**src/rtl/led_pkg.sv**
```systemverilog
// Shared definitions for the LED pattern generator: mode encodings, breathe
// ramp direction and the per-speed channel period helper.
package led_pkg;

  localparam logic [1:0] MODE_OFF     = 2'b00;
  localparam logic [1:0] MODE_ON      = 2'b01;
  localparam logic [1:0] MODE_BLINK   = 2'b10;
  localparam logic [1:0] MODE_BREATHE = 2'b11;

  typedef enum logic {
    DIR_UP   = 1'b0,
    DIR_DOWN = 1'b1
  } dir_e;

  // Channel period in prescaler ticks: 2^(SMAX - speed), so a larger speed is faster.
  function automatic int lim_of(input int speed, input int speed_w);
    int smax;
    smax = (1 << speed_w) - 1;
    return 1 << (smax - speed);
  endfunction

endpackage

```
**src/rtl/led_channel.sv**
```systemverilog
// One LED channel: input shadowing, period counter, blink phase, breathe
// duty ramp and the registered LED drive.
module led_channel
  import led_pkg::*;
#(
  parameter int SPEED_W = 2,
  parameter int PWM_W   = 4
) (
  input  logic               clk,
  input  logic               rst_n,
  input  logic               tick,
  input  logic [PWM_W-1:0]   pwm_cnt,
  input  logic [SPEED_W-1:0] speed,
  input  logic [1:0]         mode,
  output logic               led
);

  localparam int CNT_W = (1 << SPEED_W) - 1;
  localparam logic [PWM_W-1:0] DUTY_MAX = '1;

  logic [SPEED_W-1:0] speed_q;
  logic [1:0]         mode_q;
  logic [CNT_W-1:0]   ch_cnt;
  logic [CNT_W-1:0]   lim_m1;
  logic               phase;
  logic [PWM_W-1:0]   duty;
  dir_e               dir;
  logic               changed;
  logic               wrap;
  logic               evt;

  // NOTE: every always_comb output gets a value on every path, so no latch is inferred.
  always_comb begin
    lim_m1  = CNT_W'(lim_of(int'(speed), SPEED_W) - 1);
    changed = (speed != speed_q) || (mode != mode_q);
    wrap    = tick && (ch_cnt == lim_m1);
    evt     = wrap && !changed;
  end

  // NOTE: all state uses non-blocking assignments so every register samples
  // pre-edge values; the shadows are reset too so a post-reset setting counts as a change.
  always_ff @(posedge clk) begin
    if (!rst_n) begin
      speed_q <= '0;
      mode_q  <= MODE_OFF;
      ch_cnt  <= '0;
      phase   <= 1'b0;
      duty    <= '0;
      dir     <= DIR_UP;
      led     <= 1'b0;
    end else begin
      speed_q <= speed;
      mode_q  <= mode;

      // A speed/mode change restarts the channel and swallows any coincident event.
      if (changed) begin
        ch_cnt <= '0;
        phase  <= 1'b0;
        duty   <= '0;
        dir    <= DIR_UP;
      end else begin
        if (tick) begin
          ch_cnt <= wrap ? '0 : ch_cnt + 1'b1;
        end
        if (evt) begin
          phase <= ~phase;
          if (dir == DIR_UP) begin
            if (duty == DUTY_MAX) begin
              dir  <= DIR_DOWN;
              duty <= DUTY_MAX - 1'b1;
            end else begin
              duty <= duty + 1'b1;
            end
          end else begin
            if (duty == '0) begin
              dir  <= DIR_UP;
              duty <= PWM_W'(1);
            end else begin
              duty <= duty - 1'b1;
            end
          end
        end
      end

      case (mode)
        MODE_OFF:     led <= 1'b0;
        MODE_ON:      led <= 1'b1;
        MODE_BLINK:   led <= phase;
        MODE_BREATHE: led <= (pwm_cnt < duty);
      endcase
    end
  end

endmodule

```
**src/rtl/led_pattern_gen.sv**
```systemverilog
// Multi-channel LED driver: shared prescaler and PWM counter feeding NUM_CH
// channels. Define LED_ACTIVE_LOW_EN to invert the LED pins (active-low boards).
module led_pattern_gen
  import led_pkg::*;
#(
  parameter int NUM_CH   = 4,
  parameter int SPEED_W  = 2,
  parameter int BASE_DIV = 16,
  parameter int PWM_W    = 4
) (
  input  logic                      clk,
  input  logic                      rst_n,
  input  logic [NUM_CH*SPEED_W-1:0] speed,
  input  logic [NUM_CH*2-1:0]       mode,
  output logic [NUM_CH-1:0]         led
);

  // BASE_DIV must be at least 2 so the prescaler has a distinct wrap state.
  localparam int PRE_W = $clog2(BASE_DIV);
  localparam logic [PRE_W-1:0] PRE_LAST = PRE_W'(BASE_DIV - 1);

  logic [PRE_W-1:0]  pre_cnt;
  logic [PWM_W-1:0]  pwm_cnt;
  logic              tick;
  logic [NUM_CH-1:0] led_raw;

  assign tick = (pre_cnt == PRE_LAST);

  always_ff @(posedge clk) begin
    if (!rst_n) begin
      pre_cnt <= '0;
      pwm_cnt <= '0;
    end else begin
      pre_cnt <= tick ? '0 : pre_cnt + 1'b1;
      pwm_cnt <= pwm_cnt + 1'b1;
    end
  end

  for (genvar i = 0; i < NUM_CH; i++) begin : g_ch
    led_channel #(
      .SPEED_W (SPEED_W),
      .PWM_W   (PWM_W)
    ) u_ch (
      .clk     (clk),
      .rst_n   (rst_n),
      .tick    (tick),
      .pwm_cnt (pwm_cnt),
      .speed   (speed[i*SPEED_W +: SPEED_W]),
      .mode    (mode[2*i +: 2]),
      .led     (led_raw[i])
    );
  end

`ifdef LED_ACTIVE_LOW_EN
  assign led = ~led_raw;
`else
  assign led = led_raw;
`endif

endmodule

```
**config.mk**
```make
export PLATFORM = ihp-sg13g2
export DESIGN_NAME = led_pattern_gen
export DESIGN_NICKNAME = d
export VERILOG_FILES = /design/src/rtl/led_pkg.sv /design/src/rtl/led_channel.sv /design/src/rtl/led_pattern_gen.sv
export SDC_FILE = /design/constraint.sdc
export NUM_CORES = 1
export LEC_CHECK = 0
export BUFFER_PORTS_ARGS = -buffer_cell sg13g2_buf_2
export CORE_MARGIN = 22
export CORE_UTILIZATION = 61
export DETAILED_ROUTE_END_ITERATION = 16
export PLACE_DENSITY = 0.82
export REMOVE_ABC_BUFFERS = 1
export SLEW_MARGIN = 30
export SYNTH_ARGS = -nofsm -noshare
export SYNTH_HDL_FRONTEND = slang
export SYNTH_SLANG_ARGS = --single-unit
export TNS_END_PERCENT = 50
```
**constraint.sdc**
```tcl
create_clock -name clk -period 1.3 [get_ports clk]
set_clock_uncertainty 0.1 [all_clocks]
set_input_delay 0.13 -clock clk [delete_from_list [all_inputs] [get_ports clk]]
set_output_delay 0.13 -clock clk [all_outputs]
set_load 0.005 [all_outputs]
```
==> results_dict.tcl, run 1 <==
set metrics [dict create \
    ys_seq_area_share_pct 44.1 \
    dieArea_mm2 0.0231 \
    layout.nets 615 \
    via_count 3388 \
    fillers 517 \
    synth_cell_types 31 \
    drt-total-wl_um 11500 \
    p_leak_nw 225 \
    fmax_mhz 791 \
    startpoint_type "input pin" \
    grt_max_degree 17 \
    finalInstanceArea_mm2 0.00853 \
    yosys_warnings 1 \
    die_h_um 152 \
    insertion_delay_ns 0.34 \
    drt_iter0_markers 245 \
    crit_path_cell_trace "dlygate4sd3_1 > buf_2 > xnor2_1 > nor3_1 > nor3_1 > buf_1 > or4_1 > a21oi_1" \
    ys.flop_type "dfrbpq_1" \
    worstSetupPathType "input pin to register" \
    post-place-ws_ns 0.0444 \
    final_max_slew_viol_count 0 \
    portBuffers 21 \
    status "complete, but fails checks" \
    grt_use_total_pct 6.87 \
    drc 0 \
    area_growth_pct 20.0 \
    pwr_density_cell_mw_per_mm2 520 \
    placed_cell_area_mm2 0.00771 \
    holdWs_ns 0.226 \
    path_delay_family "buffers and inverters" \
    crit_buf_inv 3 \
    power_mw 4.43 \
    grt_pass1_wl_um 18700 \
    cts-root-buf "buf_4" \
    tap_cells 0 \
    place_congestion 0.489 \
    crit_path_max_fanout 6 \
    grt_pass1_vias 3282 \
    rsz0062_at_grt "yes" \
    mostFrequentLayoutCell "tiehi" \
    fp.dieW_um 152 \
    cts_htree_levels 4 \
    clkSinkCount 64 \
    clockBufferDepth 2 \
    crit_top_cell "nor3_1" \
    crit_slowest_cell "dlygate4sd3_1" \
    worst_pin_slew_ns 0.232 \
    start_util_pct 62.4 \
    cts_inserted_buffers 17 \
    overflow 0 \
    cts_tree "done" \
    drt_first_pass_iters 4 \
    relSlewSlack_pct 90.7 \
    via_per_inst 5.69 \
    vdd_drop_max_uv 4080 \
    cp-end-kind "register" \
    avgSynthCellArea_um2 15.0 \
    synth_area_leader_cell "dfrbpq_1" \
    synth_area_mm2 0.00710 \
    multi_input_area_mm2 0.00353 \
    synth_top_area_share_pct 44.1 \
    final_core_util_pct 74.9 \
    drt-wirelength-per-cell_um 19.2 \
    hold_violations 0 \
    dp_hpwl_um 8250 \
    coreArea_mm2 0.0114 \
    antenna_found_initial 0 \
    antennaDiodeCount 0 \
    required_ns 1.41 \
    layout_common_cells "tiehi, dfrbpq_1, a21oi_1" \
    rows 28 \
    cts.clk_slew.worst_paths_ns 0.03 \
    setup_ws_ns 0.0355 \
    ant_nets 0 \
    hp-class "register to register" \
    drv_fanout 1 \
    yosys-top-cells-area "dfrbpq_1, a21oi_1, o21ai_1, and2_1, buf_1" \
    drv_cap 0 \
    ios 22 \
    seq_area_mm2 0.00314 \
    synth_cells 472 \
    fin_crit_ns 1.26 \
    setup_viol 0 \
    arrival_ns 1.37 \
    finalCritPeriodShare_pct 97.3 \
    drive_gt1_share_pct 9.75 \
    synth_seq_cells 64 \
    violations "fanout limit" \
    max_stage_delay_ns 0.36 \
]
==> cells by family (layout without fill, tap and decap cells) <==
family / Yosys count / in the layout / synth area share [%]
simple gates: 209 / 209 / 27.3
compound gates: 95 / 95 / 13.4
flops: 64 / 64 / 44.1
buf+inv: 63 / 123 / 6.54
xor+xnor: 33 / 33 / 6.74
mux: 7 / 7 / 1.79
other cells: 1 / 64 / 0.102
==> worst register-to-register path, stage by stage, from the launching register on <==
cell and delay (ns):
dfrbpq_1 0.22, nand2b_2 0.16, nor4_2 0.14, nor3_1 0.09, buf_1 0.13, or4_1 0.22, a21oi_1 0.08
==> cell type report <==
type                       count  share of cell area (%)
clock buffer                  17                    4.60
inverter                      20                    1.28
multi-input combinational    344                    41.4
sequential                    64                    36.8
tie                           64                    5.45
timing repair buffer          86                    10.5
==> per-stage QoR <==
stage | setup TNS [ns] | instances
after floorplan | -11.66 | 492
after global routing | -0.0205 | 595
after detailed placement | 0 | 553
after CTS | 0 | 590
after global placement | 0 | 553
final | 0 | 595
==> registers in the layout, indices dropped and copies added (netlist names) <==
signal and cells:
g_ch.u_ch.ch_cnt 12, g_ch.u_ch.phase 4, g_ch.u_ch.duty 16, pwm_cnt 4, g_ch.u_ch.dir 4, g_ch.u_ch.speed_q 8, g_ch.u_ch.led 4, pre_cnt 4
g_ch.u_ch.mode_q 8
==> synthesized netlist by cell type (2+ instances only) <==
cell type / count
dfrbpq_1: 64
a21oi_1: 44
buf_1: 35
o21ai_1: 30
and2_1: 29
nand2b_1: 28
nand2_1: 27
nor2b_1: 27
nor2_1: 23
inv_1: 20
nand3_1: 18
xor2_1: 17
xnor2_1: 16
nor3_1: 15
a221oi_1: 10
a21o_1: 9
nand4_1: 9
mux2_1: 7
buf_2: 6
nor4_1: 6
or3_1: 6
and3_1: 5
nand3b_1: 5
nor3_2: 3
or2_1: 3
or4_1: 3
a22oi_1: 2
buf_8: 2
==> final timing paths <==
| path | slack [ns] | from | cells after the start | end |
|---|---|---|---|---|
| max | 0.04 | speed[6] | 8 | g_ch[3].u_ch.duty[1] |
| min | 0.23 | g_ch[0].u_ch.phase | 2 | g_ch[0].u_ch.phase |
| max reg2reg | 0.06 | g_ch[3].u_ch.ch_cnt[2] | 6 | g_ch[3].u_ch.duty[1] |
| min reg2reg | 0.23 | g_ch[0].u_ch.phase | 2 | g_ch[0].u_ch.phase |
==> power breakdown <==
| part | internal [mW] | switching (mW) |
|---|---|---|
| clock network | 0.926 | 0.527 |
| registers | 2.71 | 0.0197 |
| logic | 0.129 | 0.118 |
==> timing repair <==
item                                    4_1_cts  5_1_grt
hold buffers                                 20        0
resized for setup                             0        9
setup buffers                                 0        5
endpoints found under the hold margin        26        0
endpoints found under the setup margin        0       16
==> per-layer routing <==
metal,global-route usage [%],vias to the layer above,wire [um]
Metal2,18.7,1455,6620
Metal1,-,1831,-
Metal4,0,2,332
Metal3,9.85,100,4500
Metal5,0,-,2
Power figures use the tool's default switching activity.
==> inputs of run 2 (changes only) <==
--- a/config.mk
+++ b/config.mk
@@ -5,6 +5,7 @@
 export SDC_FILE = /design/constraint.sdc
 export NUM_CORES = 1
 export LEC_CHECK = 0
+export ABC_AREA = 1
 export BUFFER_PORTS_ARGS = -buffer_cell sg13g2_buf_2
 export CORE_MARGIN = 22
 export CORE_UTILIZATION = 61
==> run 2 against run 1 <==
  * The run still ends with fanout limit unresolved
  * Flip-flop and latch count unchanged
  * Critical path depth rose by 1
  * Worst hold slack worse by 0.048 ns
  * Via count grew 2.3%
  * Register-to-register slack better by 0.04 ns
  * Sequential share of layout area up 0.84 points
  * Synthesized area rose by 1.6%
==> results_dict.tcl, run 2 <==
set metrics [dict create \
    p_leak_nw 239 \
    dieArea_mm2 0.0233 \
    grt_use_total_pct 7.06 \
    crit_path_cell_trace "nand2_2 > nor3_2 > buf_4 > nand2_1 > nor2_2 > nand2_2 > nor2_1 > nor2_1 > nor2b_1" \
    via_per_inst 5.35 \
    dp_hpwl_um 8500 \
    cts_htree_levels 4 \
    ios 22 \
    synth_cell_types 24 \
    finalCritPeriodShare_pct 92.0 \
    r2r-start "pre_cnt[0]" \
    drive_gt1_share_pct 10.2 \
    max_stage_delay_ns 0.20 \
    largest_reg_flops 16 \
    area_growth_pct 15.5 \
    power_mw 4.41 \
    portBuffers 21 \
    yosys_warnings 1 \
    grt_max_degree 17 \
    hold_start "pre_cnt[0]" \
    hold_depth 1 \
    yosys-top-cells-count "nand2_1, nor2_1, dfrbpq_1" \
    antennaDiodeCount 0 \
    arrival_ns 1.31 \
    largest_registers "g_ch.u_ch.duty: 16 flops, g_ch.u_ch.ch_cnt: 12 flops" \
    die_h_um 153 \
    fmax_mhz 836 \
    synth_seq_cells 64 \
    grt_pass1_wl_um 19100 \
    top_register "g_ch.u_ch.duty" \
    hold_violations 0 \
    status "complete, but fails checks" \
    finalInstanceArea_mm2 0.00833 \
    final_max_slew_viol_count 0 \
    synth_cells 545 \
    mostFrequentLayoutCell "nand2_1" \
    r2r-end "g_ch[3].u_ch.duty[1]" \
    cp-end-kind "register" \
    vdd_drop_max_uv 9490 \
    hold_end "pre_cnt[0]" \
    clkSinkCount 64 \
    antenna_found_initial 0 \
    synth_top_area_share_pct 43.5 \
    drt_first_pass_iters 4 \
    layout_common_cells "nand2_1, nor2_1, dfrbpq_1, tiehi, inv_1" \
    ant_nets 0 \
    worstSetupPathType "register to register" \
    startpoint_type "register" \
    start_util_pct 62.8 \
    grt_pass1_vias 3359 \
    cts_tree "done" \
    insertion_delay_ns 0.33 \
    fp.dieW_um 153 \
    crit_buf_inv 1 \
    drc 0 \
    worst_pin_slew_ns 0.237 \
    rows 28 \
    cts_inserted_buffers 17 \
    layout.nets 668 \
    drt_iter0_markers 198 \
    yosys-top-cells-area "dfrbpq_1, nand2_1, nor2_1, a21oi_1, inv_1" \
    r2r_cells 9 \
    placed_cell_area_mm2 0.00765 \
    via_count 3465 \
    avgSynthCellArea_um2 13.2 \
    post-synth-top-count-cell "nand2_1" \
    synth_area_mm2 0.00721 \
    fillers 544 \
    fin_crit_ns 1.20 \
    cts-root-buf "buf_4" \
    rrSetupSlack_ns 0.10 \
    path_delay_family "simple AND/OR/NAND/NOR gates" \
    pwr_density_cell_mw_per_mm2 529 \
    cts_setup_buffers 0 \
    setup_viol 0 \
    required_ns 1.41 \
    hp-class "register to register" \
    crit_slowest_cell "dfrbpq_1" \
    drt-total-wl_um 11400 \
    ys_seq_area_share_pct 43.5 \
    final_core_util_pct 72.6 \
    cts.clk_slew.worst_paths_ns 0.03 \
    clockBufferDepth 2 \
    drt-wirelength-per-cell_um 17.5 \
    coreArea_mm2 0.0115 \
    crit_path_max_fanout 7 \
    ys.flop_type "dfrbpq_1" \
    relSlewSlack_pct 90.5 \
    overflow 0 \
    synth_area_leader_cell "dfrbpq_1" \
    violations "fanout limit" \
    tap_cells 0 \
    place_congestion 0.484 \
    drv_fanout 1 \
    drv_cap 0 \
]
## run 2: cell types whose count changed in the layout (fill, tap and decap cells not counted), sizes merged, moves of 7 or more
cell	delta
nor2	+71
a22oi	+8
nand2	+94
nor2b	-18
nand2b	-14
and2	-27
mux2	-7
inv	+45
buf	-34
a21o	-9
a221oi	-10
## run 2: where the power goes
group          switching [mW]  total, mW  internal (mW)
Sequential             0.0132       2.72           2.71
Clock                   0.530       1.46          0.925
Combinational           0.129      0.229          0.100
Total                   0.672       4.41           3.73
## run 2: metrics by stage
step                      hold WS (ns)  TNS [ns]  instances  worst slack (ns)
after floorplan                  0.104         0        582             0.125
after global placement           0.167         0        614             0.146
after detailed placement         0.170         0        614            0.0971
after CTS                        0.180         0        648            0.0558
after global routing             0.192  -0.00214        648          -0.00200
final                            0.178         0        648             0.103
## run 2: worst max-delay path by stage
| stage | cells past startpoint | endpoint | slack, ns | startpoint |
|---|---|---|---|---|
| 6_report | 9 | g_ch[3].u_ch.duty[1] | 0.10 | pre_cnt[0] |
| 5_1_grt | 9 | g_ch[3].u_ch.duty[1] | -0.002 | pre_cnt[0] |
| 4_1_cts | 9 | g_ch[3].u_ch.duty[1] | 0.06 | pre_cnt[0] |
| 3_3_place_gp | 9 | g_ch[0].u_ch.duty[1] | 0.15 | pre_cnt[0] |
| 2_1_floorplan | 8 | g_ch[3].u_ch.duty[1] | 0.13 | pre_cnt[0] |
| 3_5_place_dp | 9 | g_ch[3].u_ch.duty[1] | 0.1 | pre_cnt[0] |
## run 2: kinds of logic (layout without fill, tap and decap cells)
family	count (synthesis)	after routing	synth area share [%]
compound gates	74	74	9.55
buf+inv	91	131	8.98
simple gates	283	283	31.5
flops	64	64	43.5
other cells	1	64	0.101
xor+xnor	32	32	6.44
## run 2: timing repair
action                                 CTS  global route
resized for setup                        0             2
endpoints found under the hold margin   24             0
setup endpoints to repair                0             3
hold buffers                            17             0
## run 2: cell type report
cell class,instances,area [um^2],share of cell area (%)
Timing Repair Buffer,49,557,6.69
Tie cell,64,464,5.57
Inverter,65,359,4.31
Multi-Input combinational cell,389,3420,41.1
Clock buffer,17,392,4.70
Sequential cell,64,3140,37.6
## run 2: per-layer routing
metal / up-vias / wire (um) / GRT usage [%]
Metal5: - / 0 / 0
Metal4: 0 / 396 / 0.0587
Metal3: 85 / 4450 / 9.91
Metal2: 1478 / 6520 / 19.4
Metal1: 1902 / - / -
==> inputs of run 3 (changes only) <==
--- a/config.mk
+++ b/config.mk
@@ -9,6 +9,7 @@
 export BUFFER_PORTS_ARGS = -buffer_cell sg13g2_buf_2
 export CORE_MARGIN = 22
 export CORE_UTILIZATION = 61
+export CTS_BUF_LIST = sg13g2_buf_8
 export DETAILED_ROUTE_END_ITERATION = 16
 export PLACE_DENSITY = 0.82
 export REMOVE_ABC_BUFFERS = 1
==> run 3 against run 2 <==
  * The run still ends with fanout limit unresolved
  * Power is 0.52% higher
  * Critical path type is now input pin to register
  * Largest cell class unchanged
  * Critical path depth fell by 1
  * Routed wire length grew 1.6%
  * Fmax decreased by 4.5%
  * Sequential power about the same
  * Via count increased by 0.55%
  * Sequential share of layout area fell by 0.24 points
  * First-iteration DRC count is 3.0% lower
  * Flip-flop and latch count unchanged
  * Global-route usage hardly changed
==> results_dict.tcl, run 3 (same netlist as run 2, synthesis figures left out) <==
set metrics [dict create \
    fillers 541 \
    portBuffers 21 \
    grt_pass1_vias 3355 \
    pwr_density_cell_mw_per_mm2 528 \
    final_core_util_pct 73.0 \
    vdd_drop_max_uv 9470 \
    drt_iter0_markers 192 \
    fmax_mhz 798 \
    mostFrequentLayoutCell "nand2_1" \
    drt-total-wl_um 11500 \
    intPower_mw 3.76 \
    antennaDiodeCount 0 \
    violations "fanout limit" \
    top_register "g_ch.u_ch.duty" \
    area_growth_pct 16.2 \
    insertion_delay_ns 0.22 \
    p_leak_nw 237 \
    via_count 3484 \
    relSlewSlack_pct 90.5 \
    place_congestion 0.484 \
    rows 28 \
    grt_pass1_wl_um 19100 \
    die_h_um 153 \
    via_per_inst 5.36 \
    overflow 0 \
    cp-end-kind "register" \
    ant_nets 0 \
    tap_cells 0 \
    layout.nets 670 \
    status "complete, but fails checks" \
    largest_reg_flops 16 \
    layout_common_cells "nand2_1, nor2_1, dfrbpq_1, tiehi, inv_1" \
    p_sw_mw 0.667 \
    finalCritPeriodShare_pct 96.4 \
    setup_viol 0 \
    antenna_found_initial 0 \
    clkSinkCount 64 \
    hp-class "input pin to register" \
    hold_violations 0 \
    startpoint_type "input pin" \
    drt-wirelength-per-cell_um 17.8 \
    grt_max_degree 17 \
    setup-tns-final_ns 0 \
    arrival_ns 1.25 \
    power_frac_comb_pct 5.3 \
    rrSetupSlack_ns 0.10 \
    worstSetupPathType "input pin to register" \
    ios 22 \
    coreArea_mm2 0.0115 \
    required_ns 1.29 \
    cts.clk_slew.worst_paths_ns 0.03 \
    drv_cap 0 \
    worst_pin_slew_ns 0.239 \
    fin_crit_ns 1.25 \
    swShare_pct 15.1 \
    setup_ws_ns 0.0470 \
    pwr-share-clk_pct 33.2 \
    cts_tree "done" \
    drt_first_pass_iters 4 \
    cts-root-buf "buf_8" \
    cts_htree_levels 4 \
    drc 0 \
    final_max_slew_viol_count 0 \
    grt_use_total_pct 7.08 \
    fp.dieW_um 153 \
    rsz0062_at_grt "yes" \
    drv_fanout 1 \
    dp_hpwl_um 8500 \
    clockBufferDepth 2 \
    dieArea_mm2 0.0233 \
    cts_inserted_buffers 17 \
    drive_gt1_share_pct 11.1 \
    largest_registers "g_ch.u_ch.duty: 16 flops, g_ch.u_ch.ch_cnt: 12 flops" \
    start_util_pct 62.8 \
    post-place-ws_ns 0.0971 \
    power_frac_seq_pct 61.5 \
    crit_path_max_fanout 5 \
]
-- run 3: final timing paths --
check	cells past startpoint	from	end
max	8	speed[2]	g_ch[1].u_ch.ch_cnt[0]
min	3	speed[3]	g_ch[1].u_ch.speed_q[1]
max reg2reg	9	pre_cnt[0]	g_ch[0].u_ch.duty[1]
min reg2reg	1	pre_cnt[0]	pre_cnt[0]
-- run 3: worst max-delay path: stages --
cell and delay [ns]:
dlygate4sd3_1 0.35, buf_2 0.10, xnor2_1 0.09, nand2_1 0.09
nand2b_1 0.14, nor2_2 0.12, inv_1 0.11, nor3_1 0.11
-- run 3: power by group through the flow --
stage	combinational [mW]	clock, mW	sequential (mW)
final	0.235	1.47	2.73
after global routing	0.265	1.59	2.73
after CTS	0.225	1.51	2.72
after detailed placement	0.195	0	2.75
after global placement	0.188	0	2.75
after floorplan	0.123	0	2.75
-- run 3: layer usage --
metal / vias up / track usage (%) / part of all wire [%] / routed length [um]
Metal2: 1472 / 19.3 / 57 / 6580
Metal1: 1911 / - / - / -
Metal3: 101 / 10.1 / 38 / 4430
Metal5: - / 0 / 0 / 0
Metal4: 0 / 0.0587 / 4.6 / 530
-- run 3: final cells by class --
type	count	area, um^2	area share [%]
Inverter	65	359	4.28
Tie cell	64	464	5.54
Timing Repair Buffer	51	579	6.90
Clock buffer	17	401	4.78
Sequential cell	64	3140	37.4
Multi-Input combinational cell	389	3450	41.1
-- run 3: timing repair --
action	4_1_cts	5_1_grt
gates resized for setup	0	11
endpoints found under the setup margin	0	15
hold buffers	16	0
setup buffers	0	3
endpoints found under the hold margin	16	0
-- run 3: through the flow --
stage	std cells	instance area [um^2]	total power, mW	hold WS, ns
finish	650	8390	4.43	0.0212
global route	650	8390	4.58	0.00877
CTS	647	8320	4.46	0.00580
detailed placement	614	7650	2.94	0.170
global placement	614	7650	2.93	0.167
floorplan	582	7380	2.87	0.104
